===== config.mk =====
export PLATFORM = asap7
export DESIGN_NAME = multicycle_controller
export DESIGN_NICKNAME = d
export VERILOG_FILES = /design/src/rtl/multicycle_controller.sv
export SDC_FILE = /design/constraint.sdc
export NUM_CORES = 1
export LEC_CHECK = 0
export ABC_AREA = 1
export BUFFER_PORTS_ARGS = -buffer_cell BUFx2_ASAP7_75t_R
export CAP_MARGIN = 20
export CORE_MARGIN = 1.5
export CORE_UTILIZATION = 46
export CORNER = WC
export DETAILED_ROUTE_END_ITERATION = 6
export GPL_TIMING_DRIVEN = 0
export PLACE_DENSITY = 0.88
export SLEW_MARGIN = 40
export SYNTH_ARGS = -nofsm -noshare
export SYNTH_HDL_FRONTEND = slang
export SYNTH_SLANG_ARGS = --single-unit

===== constraint.sdc =====
# times in ps, capacitances in fF
create_clock -name clk -period 390 [get_ports clk]
set_input_delay 78 -clock clk [delete_from_list [all_inputs] [get_ports clk]]
set_output_delay 78 -clock clk [all_outputs]
set_load 1 [all_outputs]

===== src/rtl/multicycle_controller.sv =====
// multicycle_controller
//
// Moore-style control FSM for a multicycle MIPS datapath (R-type, lw, sw,
// beq, j, jal). The state register drives every datapath select, enable and
// write strobe; outputs decode from the state register alone, except
// illegal_op/instr_done in DECODE, which also look at the opcode.
//
// Optional feature macro: MC_MEM_READY_EN
//   When defined, the mem_ready port exists and FETCH, MEMRD and MEMWR wait
//   for it. When undefined, memory is treated as always ready.
//
// Ports:
//   clk            system clock, rising edge
//   rst            asynchronous, active-high reset (state -> RST)
//   opcode[5:0]    IR[31:26], sampled only in DECODE and MEMADR
//   mem_ready      memory handshake (MC_MEM_READY_EN only)
//   pc_write, pc_write_cond, pc_src[1:0], i_or_d, mem_read, mem_write,
//   ir_write, reg_dst, mem_to_reg, reg_write, jal, alu_src_a,
//   alu_src_b[1:0], alu_op[1:0]    datapath controls
//   illegal_op     unsupported opcode seen in DECODE
//   instr_done     high in the final cycle of each instruction
//   state[3:0]     current state encoding (debug)

module multicycle_controller (
    input  logic       clk,
    input  logic       rst,
    input  logic [5:0] opcode,
`ifdef MC_MEM_READY_EN
    input  logic       mem_ready,
`endif
    output logic       pc_write,
    output logic       pc_write_cond,
    output logic [1:0] pc_src,
    output logic       i_or_d,
    output logic       mem_read,
    output logic       mem_write,
    output logic       ir_write,
    output logic       reg_dst,
    output logic       mem_to_reg,
    output logic       reg_write,
    output logic       jal,
    output logic       alu_src_a,
    output logic [1:0] alu_src_b,
    output logic [1:0] alu_op,
    output logic       illegal_op,
    output logic       instr_done,
    output logic [3:0] state
);

    localparam logic [5:0] OP_RTYPE = 6'h00;
    localparam logic [5:0] OP_J     = 6'h02;
    localparam logic [5:0] OP_JAL   = 6'h03;
    localparam logic [5:0] OP_BEQ   = 6'h04;
    localparam logic [5:0] OP_LW    = 6'h23;
    localparam logic [5:0] OP_SW    = 6'h2B;

    typedef enum logic [3:0] {
        S_RST    = 4'd0,
        S_FETCH  = 4'd1,
        S_DECODE = 4'd2,
        S_MEMADR = 4'd3,
        S_MEMRD  = 4'd4,
        S_MEMWB  = 4'd5,
        S_MEMWR  = 4'd6,
        S_EXEC   = 4'd7,
        S_ALUWB  = 4'd8,
        S_BEQ    = 4'd9,
        S_JUMP   = 4'd10,
        S_JAL    = 4'd11
    } state_t;

    state_t state_reg;
    logic   mem_ok;

`ifdef MC_MEM_READY_EN
    assign mem_ok = mem_ready;
`else
    assign mem_ok = 1'b1;
`endif

    assign state = state_reg;

    // Next-state logic. Memory states hold until the memory answers;
    // encodings 12-15 (default branch) recover to FETCH.
    always_ff @(posedge clk or posedge rst) begin
        if (rst) begin
            state_reg <= S_RST;
        end else begin
            case (state_reg)
                S_RST:    state_reg <= S_FETCH;
                S_FETCH:  state_reg <= mem_ok ? S_DECODE : S_FETCH;
                S_DECODE: begin
                    case (opcode)
                        OP_RTYPE:      state_reg <= S_EXEC;
                        OP_LW, OP_SW:  state_reg <= S_MEMADR;
                        OP_BEQ:        state_reg <= S_BEQ;
                        OP_J:          state_reg <= S_JUMP;
                        OP_JAL:        state_reg <= S_JAL;
                        default:       state_reg <= S_FETCH;
                    endcase
                end
                S_MEMADR: state_reg <= (opcode == OP_SW) ? S_MEMWR : S_MEMRD;
                S_MEMRD:  state_reg <= mem_ok ? S_MEMWB : S_MEMRD;
                S_MEMWR:  state_reg <= mem_ok ? S_FETCH : S_MEMWR;
                S_EXEC:   state_reg <= S_ALUWB;
                default:  state_reg <= S_FETCH;
            endcase
        end
    end

    // Output decode from the state register.
    always_comb begin
        pc_write      = 1'b0;
        pc_write_cond = 1'b0;
        pc_src        = 2'b00;
        i_or_d        = 1'b0;
        mem_read      = 1'b0;
        mem_write     = 1'b0;
        ir_write      = 1'b0;
        reg_dst       = 1'b0;
        mem_to_reg    = 1'b0;
        reg_write     = 1'b0;
        jal           = 1'b0;
        alu_src_a     = 1'b0;
        alu_src_b     = 2'b00;
        alu_op        = 2'b00;
        illegal_op    = 1'b0;
        instr_done    = 1'b0;
        case (state_reg)
            S_FETCH: begin
                mem_read  = 1'b1;
                // Only the cycle the memory answers may load PC and IR,
                // so each fetch advances the PC exactly once.
                ir_write  = mem_ok;
                pc_write  = mem_ok;
                alu_src_b = 2'b01;
            end
            S_DECODE: begin
                alu_src_b = 2'b11;
                if (!(opcode inside {OP_RTYPE, OP_J, OP_JAL, OP_BEQ, OP_LW, OP_SW})) begin
                    illegal_op = 1'b1;
                    instr_done = 1'b1;
                end
            end
            S_MEMADR: begin
                alu_src_a = 1'b1;
                alu_src_b = 2'b10;
            end
            S_MEMRD: begin
                mem_read = 1'b1;
                i_or_d   = 1'b1;
            end
            S_MEMWB: begin
                reg_write  = 1'b1;
                mem_to_reg = 1'b1;
                instr_done = 1'b1;
            end
            S_MEMWR: begin
                mem_write  = 1'b1;
                i_or_d     = 1'b1;
                // A stalled store is not finished until memory accepts it.
                instr_done = mem_ok;
            end
            S_EXEC: begin
                alu_src_a = 1'b1;
                alu_op    = 2'b10;
            end
            S_ALUWB: begin
                reg_dst    = 1'b1;
                reg_write  = 1'b1;
                instr_done = 1'b1;
            end
            S_BEQ: begin
                alu_src_a     = 1'b1;
                alu_op        = 2'b01;
                pc_src        = 2'b01;
                pc_write_cond = 1'b1;
                instr_done    = 1'b1;
            end
            S_JUMP: begin
                pc_src     = 2'b10;
                pc_write   = 1'b1;
                instr_done = 1'b1;
            end
            S_JAL: begin
                pc_src     = 2'b10;
                pc_write   = 1'b1;
                reg_write  = 1'b1;
                jal        = 1'b1;
                instr_done = 1'b1;
            end
            default: ;
        endcase
    end

endmodule


---- Word-level counts from Yosys, hierarchy flattened ----
Index checks and enable logic that the tools add are counted.
storage, ports and cells
  flip-flop bits (word level) ............. 4
  input bits .............................. 8
  output and inout port bits .............. 23
  logic and storage cells ................. 47
cells by class
  equality and inequality tests ........... 16
  muxes and demuxes ....................... 20
  reductions and logical operators ........ 10
operators by type and width
  kind                                                 number
  case mux 4 bit (5 select lines)                      2
  equality test 4 x 3 -> 1 bit, second input constant  4
  equality test 4 bit, second input constant           4
  2-to-1 mux 1 bit                                     13
  equality test 6 x 2 -> 1 bit, second input constant  2
  equality test 6 bit, second input constant           2
  OR reduction 3 bit                                   3
  equality test 4 x 2 -> 1 bit, second input constant  2
  case mux 2 bit (2 select lines)                      2
  OR reduction 2 bit                                   4
  equality test 6 x 3 -> 1 bit, second input constant  1
  logical NOT 6 bit                                    1
  case mux 2 bit (3 select lines)                      1
  nonzero test 6 bit                                   1
  OR reduction 6 bit                                   1
  equality test 4 x 1 -> 1 bit, second input constant  1
  2-to-1 mux 2 bit                                     1
  case mux 1 bit (2 select lines)                      1

---- Logic depth before layout (Yosys ltp) ----
Gate-level depths: netlist of run 1.
  depth after elaboration ................. 4
  mapped depth ............................ 6
  mapped depth without buffers ............ 6

---- Worst setup path before layout of run 1 ----
No wires, ideal clock.
  kind .................................... flip-flop to output port
  start point ............................. register state_reg[2], in the netlist state[2]
  end point ............................... output illegal_op
  arrival ................................. 285.3 ps
  required time ........................... 312.0 ps
  slack ................................... 26.7 ps
  stages on the path, launching flop included .. 6
  buffers on the path ..................... 0
  cell sequence ........................... DFFASRHQNx1 -> NAND2x2 -> NOR2x2 -> AND2x4 -> OAI21x1 -> NOR2x1
on the way
  word-level cells in the longest chain between the ends .. 2
RTL lines
  element                       RTL line  source
  start: declaration            72        state_t state_reg;
  start signal: assignment      91        S_FETCH: state_reg <= mem_ok ? S_DECODE : S_FETCH;
  start signal: assignment      102       S_MEMADR: state_reg <= (opcode == OP_SW) ? S_MEMWR : S_MEMRD;
  start signal: assignment      103       S_MEMRD: state_reg <= mem_ok ? S_MEMWB : S_MEMRD;
  equality test 4 x 2 -> 1 bit  129       case (state_reg)
  2-to-1 mux 1 bit              129
  end: declaration              45        output logic illegal_op,
Every way passes these cells.

---- Final worst setup path of run 1 ----
  start point ............................. register state_reg[3], in the netlist state[3]
  end point ............................... output instr_done
on the way
  word-level cells in the longest chain between the ends .. 3
  elaborated cells between the ends (all ways) .. 9
  classes of those cells .................. 7 x eq/ne; 1 x mux; 1 x reduce/logical
RTL lines
  element                                      RTL line  source
  equality test 4 bit (tied with other cells)  129
  OR reduction 6 bit (no line)                 --
  case mux 1 bit (2 select lines) *            129
  end: declaration                             46        output logic instr_done,
Mark *: on every way between the ends. The rest lies on a longest branch, timed or not.

==> results.md, run 1 <==
* GRT Residual Overflow at 0
* Simple-gate share of the synthesized area at 52.7%
* VDD IR max at 4.23 mV
* Die W at 7.22 um
* CORE AREA at 16.8 um^2
* CTS tree: built
* Initial cell density of the core at 48.7%
* Worst-Skew Late Latency at between 50 and 60 ps
* Share of cells above drive strength 1 at about 62%
* Final setup margin at -31.2 ps
* Placed cell count at 139
* Average size of a mapped cell at 0.108 um^2
* DR DRC count at 0
* Post-synthesis compound-gate area fraction at 18.5%
* Maxcap violations at 0
* Tot GR Track Use at 5.64%
* Worst reg2reg endpoint: state[2]
* Setup crit start kind: flop
* DRT iter0 DRCs at 18
* R2r startpoint: state[3]
* Req. time, crit path at 312 ps
* Synthesized instance count at 76
* Max Clock Freq at 2.37 GHz
* Largest family of logic cells by synthesized area: simple AND/OR/NAND/NOR gates
* Antenna Nets Post-Route at 0
* RSZ-0062 raised after global routing: true
* Vias at 906
* Drt total wl at roughly 290 um
* H-tree levels at 1
* Synthesis Warnings at 1
* Nets at 145
* WL/cell at 1.73 um
* Final instance area at 14.6 um^2
* Post-Place Cell Area at around 11 um^2
* Drt first pass iters at 2
* First-pass GRT wire length at 370 um
* Share of the clock period used by the worst path at 108%
* Max transition margin at 75.4%
* Failing checks: negative setup slack
* Fin cells at roughly 170
* Vias per Instance at 5.49
* Arrival time of the worst setup path at 343 ps
* # IOs at 31
* Hold Vio Cnt, Final at 0
* Dpl hpwl at ~170 um
* Antenna Cells at 0
* Status: finished with violations
* Synth-to-Final Area Change at 77.8%
* Largest net degree at the start of global routing at 7
* Type of the worst min-delay path: in -> async
* IO Port Bufs at 30
* Final Power at 0.164 mW
* GPL Wtd Cong at 0.479
* M3 WL at around 140 um
* CTS sink count at 4
* Critical Path End Type: output port
* Cells on worst reg2reg path at 9
* Xor and xnor area share after synthesis at 0%
* Clock-pin slew on the worst setup and hold paths at 15 ps
* Worst Max-Slew Pin Slew at 78.6 ps
* Adder-cell share of the synthesized area at 0%
* Vias in the first global route at 822
* Die area at around 52 um^2
* Setup total negative slack at -194 ps
* Reg2Reg Setup Slack at 23 ps
* Final Setup Violations at 9
* Crit path kind: reg -> out
* Synth cell types at 21
* Crit Path Max Fanout at 4
* #FFs+latches synth at 4
* Fin. max-slew vios at 0
* Die Ht at a little over 7 um
* Hold WS at 38.4 ps
* Site Rows at 15
* Root Driver: BUFx2
* Synthesized cell area at 8.19 um^2
* M2 wire length at 99 um
* Clock skew at 1.85 ps
* Sequential share of the synthesized area at ~19%
* PwrDens at 11300 nW/um^2
* Wire length on M4 at approximately 39 um
* Final Critical Period at 421 ps
* LEAKAGE at roughly 230 nW
* Num CTS Buffers at 3
* Max reg flops at 4
* CTS Buffer Depth at 2
report_power, final:
part           total, mW  switching, mW  internal, mW
registers         0.0165        0.00294        0.0136
clock network    0.00978        0.00377       0.00601
logic              0.138         0.0660        0.0716
total              0.164         0.0727        0.0911
routing by layer:
metal / vias to the layer above / GRT usage (%) / part of all wire, %
M3: 73 / 12.5 / 50
M6: 0 / 0 / 0
M7: - / 0 / 0
M1: 346 / - / -
M4: 12 / 1.31 / 14
M5: 0 / 1.75 / 1.7
M2: 475 / 11.5 / 35
stage by stage:
step | setup slack, ps | utilization (%)
2_1_floorplan | 26.7 | -
3_3_place_gp | -12.6 | 67.6
3_5_place_dp | -13.9 | 67.6
4_1_cts | -23.1 | 79.6
5_1_grt | -42.8 | 86.5
6_report | -31.2 | 86.5
final cells by class:
class	instances	area [um^2]
Tap cell	30	0.875
Buffer	2	0.292
Timing Repair Buffer	53	4.65
Fill cell	65	2.27
Multi-Input combinational cell	58	6.12
Tie cell	4	0.175
Inverter	11	0.714
Clock buffer	3	0.219
Sequential cell	4	1.52
worst max-delay path, stage by stage (launching register included):
cell and delay, ps:
DFFASRHQNx1 109, BUFx6f 44, INVx5 15, NOR2x2 20, INVx3 20, OA21x2 36
OAI21x1 16, BUFx3 30
cells in the mapped netlist, drive strengths merged:
cell type	instances	area, um^2
NOR2	23	2.13
INV	11	0.656
NAND2	11	1.20
OAI21	6	0.700
AND2	5	0.554
AO21	5	0.452
DFFASRHQN	4	1.52
AND3	3	0.262
BUF	2	0.146
OR2	2	0.175
AOI21	1	0.117
OA21	1	0.102
OAI22	1	0.146
TIEHI	1	0.0437
cells in the final DEF (no fill, tap or decap), types with 2 or more instances in the layout:
cell type	instances
AND2x2	2
AND2x4	3
AND3x1	3
AO21x1	4
BUFx2	38
BUFx3	9
BUFx6f	11
DFFASRHQNx1	4
INVx1	4
INVx2	3
INVx5	2
NAND2x1	6
NAND2x2	5
NOR2x1	18
NOR2x2	5
OAI21x1	6
OR2x2	2
TIEHIx1	4
how the worst max path moves through the flow:
| stage | start | endpoint | slack, ps | cells past startpoint |
|---|---|---|---|---|
| 4_1_cts | state[3] | mem_read | -23 | 7 |
| 6_report | state[3] | instr_done | -31 | 7 |
| 5_1_grt | state[3] | instr_done | -43 | 7 |
| 3_5_place_dp | state[2] | illegal_op | -14 | 6 |
| 2_1_floorplan | state[2] | illegal_op | 27 | 5 |
| 3_3_place_gp | state[2] | illegal_op | -13 | 6 |
cell families (layout without fill, tap and decap cells):
| group | after synthesis | in the layout |
|---|---|---|
| buf+inv | 13 | 69 |
| other cells | 1 | 4 |
| flops | 4 | 4 |
| compound gates | 14 | 14 |
| simple gates | 44 | 44 |
timing repair:
action	CTS	global route
hold buffers	0	0
pin swaps	3	3
setup endpoints to repair	15	13
gates resized for setup	12	19
setup buffers	17	6
No activity file was read; power rests on OpenSTA's default activity.
==> inputs of run 2 (changes only) <==
CELL_PAD_IN_SITES_DETAIL_PLACEMENT = 1   (was default)
CELL_PAD_IN_SITES_GLOBAL_PLACEMENT = 1   (was default)
CORE_UTILIZATION = 33   (was 46)
RECOVER_POWER = 25   (was default)
==> run 2 against run 1 <==
  * The flow still finishes with violations (negative setup slack)
  * Non-clock buffer count is the same
  * Power shrank 0.90%
  * Flip-flop and latch count is the same
  * Cell count grew 3.6%
  * Worst hold slack gained 1.2 ps
  * Clock-buffer cell count is the same
  * Routed wire length grew 9.4%
  * Sequential share of layout area shrank 0.15 points
  * Critical path depth is the same
  * Critical path type unchanged
==> results.md, run 2 (synthesis results as in run 1) <==
* M3 WL at 169 um (+19%)
* LEAKAGE at 238 nW (+2.8%)
* H-tree levels at 1 (unchanged)
* Final Setup Violations at 16 (+7)
* CTS Buffer Depth at 2 (unchanged)
* Num CTS Buffers at 3 (unchanged)
* Drt first pass iters at 2 (unchanged)
* Clock-pin slew on the worst setup and hold paths at 16 ps (about the same)
* Failing checks: negative setup slack
* First-pass GRT wire length at 431 um (+16%)
* Crit Path Max Fanout at 3 (-1)
* Worst-Skew Late Latency at 54 ps (+3 ps)
* Share of cells above drive strength 1 at 62.2% (unchanged)
* WL/cell at 1.83 um (+5.6%)
* Grt peak-use layer: M3
* Antenna Nets Post-Route at 0 (unchanged)
* Max Clock Freq at 2.30 GHz (-3.2%)
* Clock skew at 2.70 ps (+0.850 ps)
* Die W at 7.98 um (+11%)
* CTS sink count at 4 (unchanged)
* GRT Residual Overflow at 0 (unchanged)
* Fin cells at 171 (+3.6%)
* GPL Wtd Cong at 0.461 (-3.8%)
* Die area at 63.7 um^2 (+22%)
* Req. time, crit path at 312 ps (about the same)
* Global routing usage on M3 at 11.8% (-0.68 points)
* Slowest cell on crit path: DFFASRHQNx1
* CP Buf/Inv Count at 4 (unchanged)
* PwrDens at 11000 nW/um^2 (-2.4%)
* Max transition margin at 72.5% (-3.0 points)
* Final Critical Period at 435 ps (+13.8 ps)
* M2 Usage GRT at 9.10% (-2.4 points)
* Dpl hpwl at 185 um (+9.7%)
* Vias at 850 (-6.2%)
* Final setup margin at -45.0 ps (-13.8 ps)
* Hold Vio Cnt, Final at 0 (unchanged)
* M4 usage at 1.88% (+0.57 points)
* Setup crit start kind: flop
* Arrival time of the worst setup path at 357 ps (+14 ps)
* Critical Path End Type: output port
* Max reg flops at 4 (unchanged)
* IO Port Bufs at 30 (unchanged)
* Wire length on M4 at 23 um (-41%)
* # hold bufs at CTS at 0 (unchanged)
* Maxcap violations at 0 (unchanged)
* Worst path top cell family by delay: flip-flops
* Worst Max-Slew Pin Slew at 88.1 ps (+9.47 ps)
* CP Cell Sequence: BUFx3, INVx4, NOR2x2, INVx3, NOR2x1, AO21x1, BUFx3
* Critical Path Max Stage Delay at 112 ps (+3 ps)
* # IOs at 31 (unchanged)
* Placed cell count at 145 (+4.3%)
* Tot GR Track Use at 5.21% (-0.43 points)
* Nets at 145 (unchanged)
* Fin. max-slew vios at 0 (unchanged)
* Synth-to-Final Area Change at 80.4%
* CORE AREA at 24.1 um^2 (+43%)
* Initial cell density of the core at 33.9% (-15 points)
* Largest net degree at the start of global routing at 7 (unchanged)
* Die Ht at 7.98 um (+11%)
* Vias in the first global route at 859 (+4.5%)
* Setup total negative slack at -353 ps (-159 ps)
* Crit path kind: reg -> out
* Commonest non-fill, non-tap cells in the layout: 32 x BUFx2, 17 x NOR2x1, 16 x BUFx3
* Type of the worst min-delay path: in -> async
* Site Rows at 18 (+3)
* RSZ-0062 raised after global routing: true
* Share of the clock period used by the worst path at 112% (+3.5 points)
* CTS tree: built
* M2 wire length at 111 um (+12%)
* Most common cell on crit path: BUFx3
* DRT iter0 DRCs at 2 (-16)
* Root Driver: BUFx2
* Commonest non-fill, non-tap cell in the layout: BUFx2
* Post-Place Worst Slack at -17.1 ps (-3.17 ps)
* DR DRC count at 0 (unchanged)
* Hold WS at 39.6 ps (+1.20 ps)
* Status: finished with violations
* Vias per Instance at 4.97 (-9.5%)
* Antenna Cells at 0 (unchanged)
* VDD IR max at 3.83 mV (-9.5%)
* Drt total wl at 313 um (+9.4%)
-- run 2: cell count changes in the layout (fill, tap and decap cells not counted) --
cell / delta
BUFx2: -6
NOR2x2: +1
INVx2: -1
BUFx3: +7
NOR2x1: -1
INVx4: +2
NAND2x1: +1
INVx5: -1
NAND2x2: -1
BUFx6f: -1
-- run 2: metal layers --
metal	part of all wire, %	vias up
M3	54	45
M5	2.9	2
M7	0	-
M1	-	346
M4	7.3	10
M6	0	0
M2	35	447
-- run 2: area by class of cell --
| cell class | instances | area (um^2) |
|---|---|---|
| tie | 4 | 0.175 |
| multi-input combinational | 58 | 6.12 |
| sequential | 4 | 1.52 |
| fill | 220 | 9.36 |
| buffer | 2 | 0.292 |
| timing repair buffer | 53 | 4.68 |
| clock buffer | 3 | 0.219 |
| tap | 36 | 1.05 |
| inverter | 11 | 0.729 |
-- run 2: path summary, 6_finish.rpt --
kind	from	end	slack, ps	depth (start not counted)
max	state[3]	mem_read	-45	7
min	rst	state[2]	40	2
max reg2reg	state[2]	state[1]	27	8
min reg2reg	state[1]	state[0]	163	5
max in group asynchronous	rst	state[3]	332	2
min in group clk	opcode[3]	state[1]	96	4
-- run 2: metrics by stage --
step | util, % | power [mW] | instance area, um^2
after floorplan | - | 0.0803 | 8.33
after global placement | 47.9 | 0.107 | 11.6
after detailed placement | 47.9 | 0.108 | 11.6
after CTS | 56.6 | 0.144 | 13.7
after global routing | 61.2 | 0.170 | 14.8
final | 61.2 | 0.163 | 14.8
-- run 2: where the power goes --
part | switching, mW | leakage [nW] | internal, mW
Clock | 0.00437 | 2.83 | 0.00602
Combinational | 0.0654 | 227 | 0.0699
Sequential | 0.00308 | 8.67 | 0.0135
-- run 2: repair_timing --
action	in CTS	in global routing
gates resized for setup	13	23
endpoints found under the setup margin	15	18
hold endpoints to repair	0	0
setup buffers	18	5
pin swaps	5	4
==> inputs of run 3 (changes only) <==
BUFFER_PORTS_ARGS = -buffer_cell BUFx4_ASAP7_75t_R   (was -buffer_cell BUFx2_ASAP7_75t_R)
SKIP_CTS_REPAIR_TIMING = 1   (was default)
==> run 3 against run 2 <==
  * The run still ends with negative setup slack unresolved
  * Utilization rose by 2.6 points
  * Worst hold slack improved by 13 ps
  * Non-clock buffer count did not move
  * Routed wire length fell by 6.4%
  * Die area did not move
  * Critical path type unchanged
  * Critical endpoint unchanged
==> results.md, run 3 (synthesis results as in run 1) <==
* Status: finished with violations
* Failing checks: negative setup slack
* Critical Path Stages at 5 (-2)
* Site Rows at 18 (unchanged)
* Commonest non-fill, non-tap cell in the layout: NOR2x1
* CP startpoint: state[2]
* Die W at 7.98 um (unchanged)
* Fin. max-slew vios at 0 (unchanged)
* Max Clock Freq at 2.29 GHz (-0.58%)
* Crit Path Max Fanout at 4 (+1)
* Worst reg2reg endpoint: state[1]
* Drt total wl at 293 um (-6.4%)
* CTS sink count at 4 (unchanged)
* M2 wire length at 109 um (-1.8%)
* Vias at 818 (-3.8%)
* CP Cell Sequence: NAND2x2, BUFx3, INVx1, AO21x1, BUFx4
* # IOs at 31 (unchanged)
* Die Ht at 7.98 um (unchanged)
* Hold WS at 52.8 ps (+13.2 ps)
* Final Power at 0.163 mW (+0.42%)
* Type of the worst min-delay path: in -> async
* Worst path top cell family by delay: flip-flops
* Maxcap violations at 0 (unchanged)
* Nets at 145 (unchanged)
* GRT Residual Overflow at 0 (unchanged)
* LEAKAGE at 260 nW (+9.3%)
* Drt first pass iters at 2 (unchanged)
* DRT iter0 DRCs at 3 (+1)
* Hold Vio Cnt, Final at 0 (unchanged)
* Req. time, crit path at 312 ps (about the same)
* R2r startpoint: state[2]
* Final Setup Violations at 14 (-2)
* DR DRC count at 0 (unchanged)
* Commonest non-fill, non-tap cells in the layout: 19 x NOR2x1, 18 x BUFx4, 15 x BUFx2
* Reg2Reg Setup Slack at 63 ps (+36 ps)
* Num CTS Buffers at 3 (unchanged)
* VDD IR max at 3.84 mV (+0.25%)
* Vias per Instance at 4.78 (-3.8%)
* Antenna Nets Post-Route at 0 (unchanged)
* Cells on worst reg2reg path at 6 (-2)
* Critical Path End Type: output port
* M3 WL at 158 um (-6.5%)
* Max reg flops at 4 (unchanged)
* CP Buf/Inv Count at 3 (-1)
* Final Util at 63.8% (+2.6 points)
* Tot GR Track Use at 4.24% (-0.96 points)
* Final setup margin at -47.6 ps (-2.55 ps)
* Max transition margin at 66.4% (-6.1 points)
* GPL Wtd Cong at 0.458 (-0.61%)
* H-tree levels at 1 (unchanged)
* Dpl hpwl at 192 um (+3.6%)
* Antenna Cells at 0 (unchanged)
* Largest net degree at the start of global routing at 7 (unchanged)
* Setup crit start kind: flop
* Slowest cell on crit path: DFFASRHQNx1
* Setup total negative slack at -409 ps (-56.6 ps)
* RSZ-0062 raised after global routing: true
* Arrival time of the worst setup path at 360 ps (+3 ps)
* Critical Path Max Stage Delay at 130 ps (+18 ps)
* Final Critical Period at 438 ps (+2.55 ps)
* CTS tree: built
* Fin cells at 171 (unchanged)
* WL/cell at 1.71 um (-6.4%)
* CORE AREA at 24.1 um^2 (unchanged)
* Final instance area at 15.4 um^2 (+4.2%)
* Post-Place Cell Area at 12.4 um^2 (+7.6%)
* PwrDens at 10600 nW/um^2 (-3.7%)
* IO Port Bufs at 30 (unchanged)
* Vias in the first global route at 760 (-12%)
* End of the critical path: mem_read
* Placed cell count at 145 (unchanged)
* Wire length on M4 at 17 um (-26%)
* Die area at 63.7 um^2 (unchanged)
* CTS Buffer Depth at 2 (unchanged)
* Worst-Skew Late Latency at 49 ps (-4 ps)
* Initial cell density of the core at 33.9% (unchanged)
* Clock skew at 2.60 ps (-0.107 ps)
* Worst Max-Slew Pin Slew at 108 ps (+19.4 ps)
* Clock-pin slew on the worst setup and hold paths at 15 ps (about the same)
* Synth-to-Final Area Change at 88.1%
* Share of cells above drive strength 1 at 60.7% (-1.5 points)
* Share of the clock period used by the worst path at 112% (+0.65 points)
* Root Driver: BUFx2
* First-pass GRT wire length at 366 um (-15%)
* Post-Place Worst Slack at -29.2 ps (-12.2 ps)
* Crit path kind: reg -> out
[run 3: worst min-delay path by stage]
stage / from / to / slack [ps] / depth (start not counted)
after detailed placement: rst / state[3] / 103 / 2
after global placement: rst / state[3] / 102 / 2
final: rst / state[2] / 53 / 2
after global routing: rst / state[2] / 55 / 2
after floorplan: rst / state[0] / 63 / 1
after CTS: rst / state[0] / 52 / 2
[run 3: metal layers]
| metal | global-route usage [%] | up-vias | share of wire [%] |
|---|---|---|---|
| M1 | - | 346 | - |
| M2 | 8.49 | 426 | 37 |
| M3 | 8.40 | 38 | 54 |
| M4 | 1.81 | 8 | 5.8 |
| M5 | 1.97 | 0 | 2.7 |
| M6 | 0 | 0 | 0 |
| M7 | 0 | - | 0 |
[run 3: area by class of cell]
cell class	instances	area (um^2)
Buffer	2	0.292
Clock buffer	3	0.219
Fill cell	206	8.73
Inverter	11	0.700
Multi-Input combinational cell	58	6.12
Sequential cell	4	1.52
Tap cell	36	1.05
Tie cell	4	0.175
Timing Repair Buffer	53	5.34
[run 3: power breakdown]
group	total, mW	leakage (nW)	switching (mW)	internal (mW)
clock network	0.00953	2.83	0.00351	0.00602
logic	0.137	249	0.0624	0.0740
registers	0.0171	8.67	0.00353	0.0136
total	0.163	260	0.0694	0.0936
